File: config.mk
export PLATFORM = ihp-sg13g2
export DESIGN_NAME = fifo_word_packer
export DESIGN_NICKNAME = d
export VERILOG_FILES = /design/src/rtl/fifo_word_packer.sv
export SDC_FILE = /design/constraint.sdc
export NUM_CORES = 1
export LEC_CHECK = 0
export BUFFER_PORTS_ARGS = -buffer_cell sg13g2_buf_4
export CORE_MARGIN = 18
export CORE_UTILIZATION = 57
export CTS_CLUSTER_SIZE = 7
export DETAILED_ROUTE_END_ITERATION = 12
export PLACE_DENSITY = 0.9
export SYNTH_ARGS = -nofsm -noshare
export SYNTH_HDL_FRONTEND = slang
export SYNTH_SLANG_ARGS = --single-unit
File: constraint.sdc
create_clock -name clk -period 1.26 [get_ports clk]
set_input_delay 0.063 -clock clk [delete_from_list [all_inputs] [get_ports clk]]
set_output_delay 0.063 -clock clk [all_outputs]
set_load 0.01 [all_outputs]
File: src/rtl/fifo_word_packer.sv
// Packs RATIO consecutive IN_W-bit entries from a registered-read FIFO into one
// wide word on a valid/ready master port; a flush emits a partial word with a keep mask.
module fifo_word_packer #(
    parameter int IN_W  = 8,
    parameter int RATIO = 4
) (
    input  logic                  clk,
    input  logic                  rst,
    input  logic                  fifo_empty,
    output logic                  fifo_pop,
    input  logic [IN_W-1:0]       fifo_data,
    input  logic                  flush,
    output logic                  m_valid,
    input  logic                  m_ready,
    output logic [IN_W*RATIO-1:0] m_data,
    output logic [RATIO-1:0]      m_keep
);

    localparam int              CW        = $clog2(RATIO + 1);
    localparam int              OW        = IN_W * RATIO;
    localparam logic [CW-1:0]   CNT_FULL  = CW'(RATIO);
    localparam logic [CW:0]     RATIO_EXT = (CW + 1)'(RATIO);

    logic [OW-1:0]    acc;
    logic [CW-1:0]    cnt;
    logic             pop_q;
    logic             flush_pending;
    logic [CW:0]      fill_sum;
    logic             out_free;
    logic             full_xfer;
    logic             flush_xfer;
    logic             flush_drop;
    logic [RATIO-1:0] part_keep;

    // Lanes already filled plus the one still in flight; one extra bit so it never wraps.
    assign fill_sum = {1'b0, cnt} + {{CW{1'b0}}, pop_q};
    assign fifo_pop = !rst && !fifo_empty && !flush_pending && (fill_sum < RATIO_EXT);

    assign out_free   = !m_valid || m_ready;
    assign full_xfer  = (cnt == CNT_FULL) && out_free;
    assign flush_xfer = flush_pending && !pop_q && (cnt != '0) && (cnt != CNT_FULL) && out_free;
    assign flush_drop = flush_pending && !pop_q && (cnt == '0);

    // NOTE: every bit gets a value on every pass through the loop, so no latch is inferred.
    always_comb begin
        part_keep = '0;
        for (int i = 0; i < RATIO; i++) begin
            part_keep[i] = (CW'(i) < cnt);
        end
    end

    // NOTE: all state uses non-blocking assignments so every branch sees pre-edge values.
    always_ff @(posedge clk) begin
        if (rst) begin
            acc           <= '0;
            cnt           <= '0;
            pop_q         <= 1'b0;
            flush_pending <= 1'b0;
            m_valid       <= 1'b0;
            m_data        <= '0;
            m_keep        <= '0;
        end else begin
            pop_q <= fifo_pop;
            if (flush && !flush_pending) begin
                flush_pending <= 1'b1;
            end

            if (full_xfer || flush_xfer) begin
                m_data        <= acc;
                m_keep        <= full_xfer ? {RATIO{1'b1}} : part_keep;
                m_valid       <= 1'b1;
                cnt           <= '0;
                acc           <= '0;
                flush_pending <= 1'b0;
            end else begin
                if (m_valid && m_ready) begin
                    m_valid <= 1'b0;
                end
                // A capture lands here even while flush is pending, so the flushed word includes it.
                if (pop_q) begin
                    acc[int'(cnt)*IN_W +: IN_W] <= fifo_data;
                    cnt                          <= cnt + 1'b1;
                end
                if (flush_drop) begin
                    flush_pending <= 1'b0;
                end
            end
        end
    end

endmodule
### Yosys cells after proc, flatten, opt, wreduce, memory -nomap -nowiden

Cells that the tools add are included.

* word-level logic and storage cells: 46
* register bits: 74
* output and inout bits: 38
* input bits: 13

* mux-type cells: 4
* add/sub/neg operators: 3
* reductions and logical operators: 23
* equality and inequality tests: 2
* magnitude comparators: 5
* shift-type cells: 2

Operator list (number)
* $neg 6->33: 1
* $shift 8x33->32 const A: 1
* $shiftx 8x33->32: 1
* $bwmux 32: 1
* $logic_and 1x1->1: 11
* $lt 1x3->1 const A: 2
* $lt 2x3->1 const A: 2
* $logic_not 1->1: 5
* $add 3x1->4: 1
* $lt 4x3->1 const B: 1
* $mux 4: 1
* $add 3x1->3 const B: 1
* $eq 3x3->1 const B: 1
* $logic_not 3->1: 1
* $ne 3x3->1 const B: 1
* $reduce_bool 3->1: 1
* $reduce_or 3->1: 1
* $logic_or 1x1->1: 2
* $mux 1: 2
* $reduce_bool 2->1: 1
* $reduce_or 2->1: 1

### Logic depth before layout (Yosys ltp)

Gate-level depths: netlist (run 1).

* word-level depth: 7
* mapped depth: 8
* mapped depth without buffers: 4

### Least setup slack after synthesis (run 1)

Ideal clock, no wire load.

* path type: register -> register
* start point: register cnt[0]
* end point: register acc[24]
* stages on the path, launching flop included: 9
* arrival time: 0.973 ns
* data required time: 1.139 ns
* clock period less this slack: 1.094 ns
* path slack: 0.166 ns
* path buffers: 4
* path through: dfrbpq_1 > buf_8 > nor2_2 > mux2_2 > buf_8 > a21o_1 > buf_8 > buf_16 > a21oi_2

* cells in the longest elaborated chain, start to end: 6
* elaborated cells on any way between the ends: 13

RTL lines
* start: declaration: RTL line 25 `logic [CW-1:0] cnt;`
* start signal: assignment: RTL line 82 `cnt <= cnt + 1'b1;`
* parallel branches: the longest is 6 deep, another holds $neg 6->33
* end signal: indexed assignment: RTL line 81 `acc[int'(cnt)*IN_W +: IN_W] <= fifo_data;`
* end: declaration: RTL line 24 `logic [OW-1:0] acc;`

Parallel ways; which one is timed is not known.
A chain may end at the register's enable or synchronous reset.

### Worst setup path after layout (run 1)

* start point: register cnt[1]
* end point: register m_data[23]

* cells in the longest elaborated chain, start to end: 5
* elaborated cells on any way between the ends: 8

RTL lines
* $reduce_bool 3->1: RTL line 41 `assign flush_xfer = flush_pending && !pop_q && (cnt != '0) && (cnt != CNT_FULL) && out_free;`
* $logic_and 1x1->1 (3 in a row): RTL line 41
* $logic_or 1x1->1 *: RTL line 68 `if (full_xfer || flush_xfer) begin`
* end signal: assignment: RTL line 60 `m_data <= '0;`
* end signal: assignment: RTL line 69 `m_data <= acc;`
* end: declaration: RTL line 15 `output logic [IN_W*RATIO-1:0] m_data,`

Mark *: on every way between the ends. The rest lies on a longest branch, timed or not.

==> results of run 1 <==
-- report_power, final --
group,switching (mW),internal (mW),total (mW)
combinational,0.157,0.101,0.258
sequential,0.0166,3.22,3.24
clock,0.618,0.970,1.59
total,0.792,4.29,5.09
-- flip-flops by register name, indices dropped and copies added, names as in the netlist --
signal         cells
acc               32
m_data            32
m_keep             4
cnt                3
flush_pending      1
m_valid            1
pop_q              1
-- synthesized netlist by cell type (3+ instances only) --
cell type / instances
a21oi_2: 27
buf_1: 13
nor3_2: 3
nand3_1: 36
nor2_2: 4
inv_1: 5
dfrbpq_1: 74
buf_8: 4
nand2_1: 51
buf_2: 8
nor4_1: 3
xnor2_1: 3
o21ai_1: 34
buf_4: 3
nand2b_1: 20
buf_16: 3
a21oi_1: 42
-- timing repair --
| action | CTS | global route |
|---|---|---|
| gates resized for setup | 0 | 7 |
| endpoints found under the setup margin | 0 | 7 |
| hold buffers | 11 | 0 |
| hold endpoints to repair | 37 | 0 |
-- per-layer routing --
layer	vias to the layer above	GRT usage	wire length, um
Metal1	1509	-	-
Metal2	1293	0.2597	7020
Metal3	93	0.1163	4709
Metal4	2	0	679
Metal5	-	0	23
-- critical path: stages, from the launching register on --
cell and delay (ns):
dfrbpq_1 0.20, nor2_2 0.11, mux2_2 0.24, buf_4 0.11
buf_2 0.13, o21ai_1 0.16, a21oi_1 0.13
-- area by class of cell --
| cell class | instances | area (um^2) |
|---|---|---|
| multi-input cells | 234 | 2255 |
| inverters | 5 | 27.22 |
| flip-flops and latches | 74 | 3629 |
| repair buffers | 109 | 1315 |
| clock buffers | 17 | 391.9 |
| fillers | 454 | 2540 |
| clock inverters | 6 | 32.66 |
| tie cells | 74 | 537.1 |
-- worst max-delay path by stage --
stage / endpoint / startpoint / slack (ns) / cells after the start
after floorplan: acc[24]$_SDFFE_PP0P_ / cnt[0]$_SDFFE_PP0P_ / 0.17 / 8
after global placement: acc[3]$_SDFFE_PP0P_ / cnt[1]$_SDFFE_PP0P_ / 0.14 / 5
after detailed placement: acc[31]$_SDFFE_PP0P_ / cnt[1]$_SDFFE_PP0P_ / 0.08 / 5
after CTS: fifo_pop / cnt[0]$_SDFFE_PP0P_ / 0.03 / 5
after global routing: acc[7]$_SDFFE_PP0P_ / cnt[1]$_SDFFE_PP0P_ / 0.002 / 5
final: m_data[23]$_SDFFE_PP0P_ / cnt[1]$_SDFFE_PP0P_ / 0.06 / 6
-- logic make-up (layout without fill, tap and decap cells) --
| kind of cell | count (synthesis) | count (layout) | share of synthesized area |
|---|---|---|---|
| other | 1 | 74 | 0.001142 |
| buffers and inverters | 36 | 137 | 0.07367 |
| flip-flops | 74 | 74 | 0.5705 |
| multiplexers | 2 | 2 | 0.005997 |
| AO/OA/AOI/OAI | 105 | 105 | 0.1745 |
| XOR/XNOR | 3 | 3 | 0.006853 |
| AND/OR/NAND/NOR | 124 | 124 | 0.1673 |
==> results.py, run 1 <==
metrics = {
    "outcome": {
        "status": "complete, but fails checks",
        "violations": "max-fanout violations",
    },
    "global_route": {
        "first_global_vias": 2912,
        "grt_max_degree": 17,
        "grt_usage": 0.08959,
        "grt_pass1_wl_um": 19520,
        "overflow": 0,
        "antenna_found_initial": 0,
    },
    "final_layout": {
        "fin_nets": 528,
        "antenna_cells": 0,
        "final_cell_area_um2": 8188,
        "mostFrequentLayoutCell": "tiehi",
        "fin_util": 0.7632,
        "area_delta_synth_final_pct": 28.87,
        "final_layout_size_suffix_gt1_frac": 0.2254,
        "stdcell_count": 519,
        "layout_common_cells": "tiehi, dfrbpq_1, buf_4, nand2_1, a21oi_1",
    },
    "synth": {
        "synth_area_um2": 6354,
        "synth-seq-area-share": 0.5705,
        "yosys.area.top_type": "dfrbpq_1",
        "synth_flop_cell": "dfrbpq_1",
        "yosys-top-cells-area": "dfrbpq_1, a21oi_2, a21oi_1",
        "ys_seq_elements": 74,
        "synth_top_area_frac": 0.5705,
        "syn_area_per_cell_um2": 18.42,
        "syn_inst": 345,
        "synth_cell_types": 26,
        "yosysWarnings": 1,
    },
    "min_path": {
        "hold-path-cell-count": 5,
        "min_to": "m_data[4]$_SDFFE_PP0P_",
        "hold_start": "m_ready",
        "holdCritPathClass": "in2reg",
    },
    "place": {
        "dpl.hpwl_um": 9500,
        "place.gp.congestion": 0.4813,
        "dp_cells": 485,
        "place_ws_ns": 0.07951,
        "port_buffers": 50,
        "placed_cell_area_um2": 7571,
    },
    "detailed_routing": {
        "num_vias": 2897,
        "drt-total-wl_um": 12430,
        "wire_per_inst_um": 23.96,
        "drtAntennaViolNets": 0,
        "viasPerCell": 5.582,
        "drt_iter0_markers": 182,
        "first_pass_iters": 4,
        "drc": 0,
    },
    "power_and_ir_drop": {
        "pwr_density_cell_nw_per_um2": 621.1,
        "fin_total_pwr_mw": 5.086,
        "p_leak_nw": 215.9,
        "ir_drop_uv": 5704,
    },
    "critical_path": {
        "cp_max_fo": 8,
        "r2r-start": "cnt[1]$_SDFFE_PP0P_",
        "required_ns": 1.46,
        "end_kind": "flop",
        "cp.arrival_ns": 1.41,
        "r2r_slack_ns": 0.06,
        "r2r_cells": 6,
        "startpoint_type": "flop",
        "r2r_end": "m_data[23]$_SDFFE_PP0P_",
        "crit_type": "reg2reg",
    },
    "sta": {
        "clock_skew_ns": 0.005932,
        "hold_violations": 0,
        "fin_hold_ws_ns": 0.1652,
        "drv_fanout": 1,
        "slew_headroom": 0.8557,
        "tightestPinTransition_ns": 0.3618,
        "setup_viol_count_final": 0,
        "max_freq_mhz": 830.5,
        "setup_ws_ns": 0.05591,
        "final_max_slew_viol_count": 0,
        "rsz0062_at_grt": "false",
        "setup_tns_ns": 0,
        "fin_crit_sh": 0.9556,
        "period_minus_slack_ns": 1.204,
    },
    "clock_network": {
        "numCtsBuffers": 17,
        "ctsHtreeMaxLevel": 4,
        "cts.sinks": 74,
        "cts_tree": "done",
        "clk_pin_slew_worst_paths_ns": 0.03,
        "root_buffer": "buf_4",
        "clk_latency_ns": 0.33,
        "clk_path_buf_depth": 2,
        "postCtsSetupBuffers": 0,
    },
    "floorplan": {
        "start_util": 0.5923,
        "taps": 0,
        "dieArea_um2": 20040,
        "std_cell_rows": 27,
        "ioPinCount": 51,
        "die_h_um": 141.6,
        "die_x_um": 141.6,
        "design.core.area_um2": 10730,
    },
    "flow_run": {
        "drv_cap": 0,
    },
}
(Power assumes the default switching activity.)
==> run 2, diff against run 1 <==
Settings changed: CORE_UTILIZATION 57 to 51, PLACE_DENSITY 0.9 to 0.85, SETUP_SLACK_MARGIN set to 0.4.
Clock period 1.26 ns to 1.05 ns, I/O delays scaled along.
==> results.py, run 2 (synthesized netlist as in run 1, its figures left out) <==
metrics = {
    "final_layout": {
        "fin_nets": 590,
        "fin_util": 0.7655,
        "area_delta_synth_final_pct": 47.06,
        "reg_top3": "acc: 32 flops, m_data: 32 flops, m_keep: 4 flops",
        "mostFrequentLayoutCell": "tiehi",
        "stdcell_count": 581,
        "antenna_cells": 0,
        "final_layout_size_suffix_gt1_frac": 0.3339,
        "layout_common_cells": "tiehi, buf_1, buf_8, nand2_1, dfrbpq_2",
    },
    "sta": {
        "rsz0062_at_grt": "true",
        "clock_skew_ns": 0.007789,
        "max_freq_mhz": 851.3,
        "slew_headroom": 0.9217,
        "setup_ws_ns": -0.1247,
        "fin_crit_sh": 1.119,
        "hold_violations": 1,
        "fin_hold_ws_ns": -0.01656,
        "period_minus_slack_ns": 1.175,
        "final_max_slew_viol_count": 0,
        "drv_fanout": 1,
        "tightestPinTransition_ns": 0.1963,
        "setup_viol_count_final": 66,
    },
    "place": {
        "dpl.hpwl_um": 9286,
        "dp_cells": 490,
        "port_buffers": 50,
        "place.gp.congestion": 0.4973,
    },
    "critical_path": {
        "critPathBufInv": 2,
        "r2r-start": "cnt[1]$_SDFFE_PP0P_",
        "crit_start": "cnt[1]$_SDFFE_PP0P_",
        "r2r_end": "m_data[27]$_SDFFE_PP0P_",
        "endpoint": "m_data[27]$_SDFFE_PP0P_",
        "critPathMaxStageDelay_ns": 0.30,
        "cp_top_family": "multiplexers",
        "cp.arrival_ns": 1.39,
        "crit_cells": 6,
        "end_kind": "flop",
        "r2r_slack_ns": -0.12,
        "slowest_stage": "mux2_2",
        "worstPathCellList": "nor2_2, mux2_2, buf_8, buf_1, o21ai_1, a21oi_1",
        "cp_max_fo": 8,
        "r2r_cells": 6,
        "startpoint_type": "flop",
        "required_ns": 1.27,
        "crit_type": "reg2reg",
    },
    "global_route": {
        "antenna_found_initial": 0,
        "grt-busiest-layer": "Metal2",
        "grt_util_metal4": 0.003191,
        "use_metal3": 0.1358,
        "grt_max_degree": 17,
        "first_global_vias": 3215,
        "gr-usage-metal2": 0.2587,
        "overflow": 0,
        "grt_pass1_wl_um": 22740,
        "grt_usage": 0.09554,
    },
    "power_and_ir_drop": {
        "ir_drop_uv": 10290,
        "p_switching_mw": 1.027,
        "pwr-share-clk": 0.310,
        "internal-power_mw": 5.230,
        "seq_power_share": 0.623,
        "pwr_density_cell_nw_per_um2": 669.7,
        "comb_power_share": 0.067,
        "p_sw_frac": 0.1641,
        "p_leak_nw": 275.9,
    },
    "clock_network": {
        "postCtsHoldBufs": 10,
        "numCtsBuffers": 17,
        "ctsHtreeMaxLevel": 4,
        "root_buffer": "buf_4",
        "clk_pin_slew_worst_paths_ns": 0.03,
        "cts_tree": "done",
        "cts.sinks": 74,
        "clk_path_buf_depth": 2,
        "clk_latency_ns": 0.34,
    },
    "floorplan": {
        "die_x_um": 147.6,
        "die_h_um": 147.6,
        "std_cell_rows": 29,
        "ioPinCount": 51,
        "dieArea_um2": 21790,
        "start_util": 0.5205,
        "taps": 0,
        "design.core.area_um2": 12210,
    },
    "outcome": {
        "violations": "negative hold slack, max-fanout violations, negative setup slack",
        "status": "complete, but fails checks",
    },
    "detailed_routing": {
        "drtAntennaViolNets": 0,
        "drt-total-wl_um": 16080,
        "wire_per_inst_um": 27.67,
        "drt_iter0_markers": 283,
        "drc": 0,
        "viasPerCell": 5.917,
        "num_vias": 3438,
        "first_pass_iters": 4,
    },
    "flow_run": {
        "drv_cap": 0,
    },
    "min_path": {
        "holdCritPathClass": "in2reg",
    },
}
[run 2: cell types whose count changed in the layout (fill, tap and decap cells not counted), moves of 6 or more]
| cell | delta |
|---|---|
| buf_8 | +48 |
| buf_2 | +9 |
| a21oi_2 | +6 |
| dfrbpq_1 | -39 |
| dfrbpq_2 | +39 |
| buf_1 | +34 |
| a21oi_1 | -6 |
| buf_4 | -28 |
[run 2: worst min-delay path by stage]
stage,from,endpoint,slack (ns),cells past startpoint
2_1_floorplan,fifo_data[0],acc[0]$_SDFFE_PP0P_,0.15,2
3_3_place_gp,rst,m_data[0]$_SDFFE_PP0P_,0.23,2
3_5_place_dp,rst,m_data[0]$_SDFFE_PP0P_,0.22,2
4_1_cts,fifo_empty,pop_q$_SDFF_PP0_,-0.04,4
5_1_grt,fifo_empty,pop_q$_SDFF_PP0_,-0.04,4
6_report,fifo_empty,pop_q$_SDFF_PP0_,-0.02,4
[run 2: layer usage]
layer,vias up,routed length [um],part of all wire
Metal5,-,88,0.0055
Metal4,9,1357,0.084
Metal3,174,6290,0.39
Metal2,1621,8339,0.52
Metal1,1634,-,-
[run 2: timing repair]
action / in CTS / in global routing
hold endpoints to repair: 37 / 1
setup endpoints to repair: 112 / 112
pin swaps: 10 / 6
setup buffers: 46 / 12
resized for setup: 108 / 20
[run 2: power by group through the flow]
stage                     Clock (mW)  Sequential, mW  Combinational [mW]
after floorplan                    0            3.92               0.240
after global placement             0            3.92               0.282
after detailed placement           0            3.92               0.291
after CTS                       1.93            3.89               0.362
after global routing            2.08            3.90               0.451
final                           1.94            3.90               0.420
[run 2: layout make-up]
type | count | area (um^2)
Inverter | 5 | 27.22
Sequential cell | 74 | 3700
Timing Repair Buffer | 171 | 2353
Multi-Input combinational cell | 234 | 2302
Clock inverter | 6 | 32.66
Fill cell | 448 | 2863
Clock buffer | 17 | 391.9
Tie cell | 74 | 537.1
[run 2: stage by stage]
stage	total power [mW]	cell area [um^2]	TNS, ns	worst slack, ns
floorplan	4.159	7007	-1.187	-0.04087
global placement	4.202	7642	0	0.02973
detailed placement	4.213	7642	-0.4190	-0.03818
CTS	6.186	9125	0	0.008101
global route	6.432	9344	-6.304	-0.1748
finish	6.258	9344	-2.604	-0.1247
[run 2: worst register-to-register path: cells and delay by family (launching register included)]
kind	cells	stage delay, ns
compound gates	2	0.23
mux	1	0.30
simple gates	1	0.13
flops	1	0.20
buf+inv	2	0.20
==> run 3, diff against run 2 <==
Settings changed: CORE_UTILIZATION 51 to 57, PLACE_DENSITY 0.85 to 0.9.
Clock period 1.05 ns to 1.1 ns, I/O delays scaled along.
==> results.py, run 3 (synthesized netlist as in run 1, its figures left out) <==
metrics = {
    "power_and_ir_drop": {
        "comb_power_share": 0.076,
        "internal-power_mw": 5.034,
        "seq_power_share": 0.611,
        "p_leak_nw": 187.4,
        "pwr_density_cell_nw_per_um2": 646.4,
        "p_sw_frac": 0.1731,
        "p_switching_mw": 1.053,
        "fin_total_pwr_mw": 6.087,
        "ir_drop_uv": 7751,
        "pwr-share-clk": 0.312,
    },
    "clock_network": {
        "cts_tree": "done",
        "ctsHtreeMaxLevel": 4,
        "clk_path_buf_depth": 2,
        "cts.sinks": 74,
        "root_buffer": "buf_4",
        "clk_pin_slew_worst_paths_ns": 0.03,
        "clk_latency_ns": 0.34,
        "numCtsBuffers": 17,
    },
    "outcome": {
        "violations": "max-fanout violations, negative setup slack",
        "status": "complete, but fails checks",
    },
    "floorplan": {
        "taps": 0,
        "start_util": 0.5923,
        "dieArea_um2": 20040,
        "ioPinCount": 51,
        "die_x_um": 141.6,
        "design.core.area_um2": 10730,
        "std_cell_rows": 27,
        "die_h_um": 141.6,
    },
    "global_route": {
        "first_global_vias": 3152,
        "grt_max_degree": 17,
        "grt_usage": 0.1041,
        "overflow": 0,
        "antenna_found_initial": 0,
        "grt_pass1_wl_um": 22590,
    },
    "final_layout": {
        "area_delta_synth_final_pct": 48.20,
        "final_layout_size_suffix_gt1_frac": 0.3445,
        "antenna_cells": 0,
        "multiInputGateArea_um2": 2346,
        "nFillCells": 291,
        "layout_common_cells": "tiehi, buf_8, buf_1, nand2_1, dfrbpq_1",
        "stdcell_count": 566,
        "final_cell_area_um2": 9417,
        "mostFrequentLayoutCell": "tiehi",
        "regArea_um2": 3689,
        "fin_nets": 575,
        "reg_top3": "acc: 32 flops, m_data: 32 flops, m_keep: 4 flops",
    },
    "place": {
        "placed_cell_area_um2": 7611,
        "place_ws_ns": 0.001860,
        "place.gp.congestion": 0.4795,
        "dp_cells": 487,
        "dpl.hpwl_um": 9236,
        "port_buffers": 50,
    },
    "sta": {
        "period_minus_slack_ns": 1.153,
        "hold_violations": 0,
        "drv_fanout": 1,
        "fin_hold_ws_ns": 0.05690,
        "fin_crit_sh": 1.048,
        "setup_viol_count_final": 32,
        "setup_ws_ns": -0.05280,
        "final_max_slew_viol_count": 0,
        "max_freq_mhz": 867.5,
        "rsz0062_at_grt": "true",
        "tightestPinTransition_ns": 0.2144,
        "clock_skew_ns": 0.006896,
        "slew_headroom": 0.9145,
    },
    "critical_path": {
        "required_ns": 1.31,
        "r2r-start": "cnt[1]$_SDFFE_PP0P_",
        "cp_max_fo": 4,
        "cp.arrival_ns": 1.36,
        "crit_type": "reg2reg",
        "r2r_end": "m_data[1]$_SDFFE_PP0P_",
        "r2r_cells": 7,
        "r2r_slack_ns": -0.05,
        "startpoint_type": "flop",
        "end_kind": "flop",
    },
    "detailed_routing": {
        "drt-total-wl_um": 17900,
        "drc": 0,
        "wire_per_inst_um": 31.62,
        "drtAntennaViolNets": 0,
        "first_pass_iters": 4,
        "viasPerCell": 6.281,
        "num_vias": 3555,
        "drt_iter0_markers": 459,
    },
    "min_path": {
        "hold-path-cell-count": 3,
        "hold_start": "rst",
        "min_to": "m_data[7]$_SDFFE_PP0P_",
        "holdCritPathClass": "in2reg",
    },
    "flow_run": {
        "drv_cap": 0,
    },
}
## run 3: cell count changes in the layout (fill, tap and decap cells not counted), sizes merged
cell	before	now
buf	178	162
dlygate4sd3	10	11
## run 3: layer usage
metal	wire length, um	up-vias	track usage	part of all wire
Metal5	113	-	0	0.0063
Metal4	2088	13	0.005615	0.12
Metal3	6329	277	0.1322	0.35
Metal2	9367	1661	0.3002	0.52
Metal1	-	1604	-	-
## run 3: area by class of cell
type                    instances  share of cell area
multi-input cells             234              0.2491
flip-flops and latches         74              0.3917
inverters                       5            0.003083
clock inverters                 6            0.003468
repair buffers                156              0.2539
tie cells                      74             0.05703
clock buffers                  17             0.04162
## run 3: per-stage QoR
stage / TNS, ns / utilization
after floorplan: 0 / -
after global placement: 0 / 0.7095
after detailed placement: 0 / 0.7095
after CTS: 0 / 0.8121
after global routing: -1.247 / 0.8777
final: -0.4210 / 0.8777
## run 3: worst max path at each step
| stage | cells past startpoint | endpoint | from | slack [ns] |
|---|---|---|---|---|
| 6_report | 7 | m_data[1]$_SDFFE_PP0P_ | cnt[1]$_SDFFE_PP0P_ | -0.05 |
| 4_1_cts | 5 | acc[3]$_SDFFE_PP0P_ | cnt[0]$_SDFFE_PP0P_ | 0.07 |
| 3_5_place_dp | 6 | acc[21]$_SDFFE_PP0P_ | pop_q$_SDFF_PP0_ | 0.002 |
| 2_1_floorplan | 8 | acc[24]$_SDFFE_PP0P_ | cnt[1]$_SDFFE_PP0P_ | 0.009 |
| 5_1_grt | 5 | m_data[29]$_SDFFE_PP0P_ | m_valid$_SDFFE_PP0P_ | -0.1 |
| 3_3_place_gp | 5 | acc[14]$_SDFFE_PP0P_ | cnt[1]$_SDFFE_PP0P_ | 0.07 |
## run 3: repair_timing
item	in CTS	in global routing
gates resized for setup	57	83
setup buffers	17	28
gates cloned	0	0
hold endpoints to repair	36	0
setup endpoints to repair	78	112
hold buffers	11	0
pin swaps	26	17
## run 3: worst max-delay path: stages, from the launching register on
cell	delay [ns]
dfrbpq_2	0.20
nor2_2	0.11
mux2_2	0.24
buf_8	0.12
buf_16	0.08
buf_1	0.08
o21ai_1	0.11
a21oi_1	0.09
## run 3: power by group through the flow
stage / Sequential, mW / Clock [mW] / Combinational [mW]
finish: 3.72 / 1.90 / 0.465
global route: 3.72 / 2.03 / 0.490
CTS: 3.71 / 1.86 / 0.363
detailed placement: 3.74 / 0 / 0.268
global placement: 3.74 / 0 / 0.261
floorplan: 3.74 / 0 / 0.229
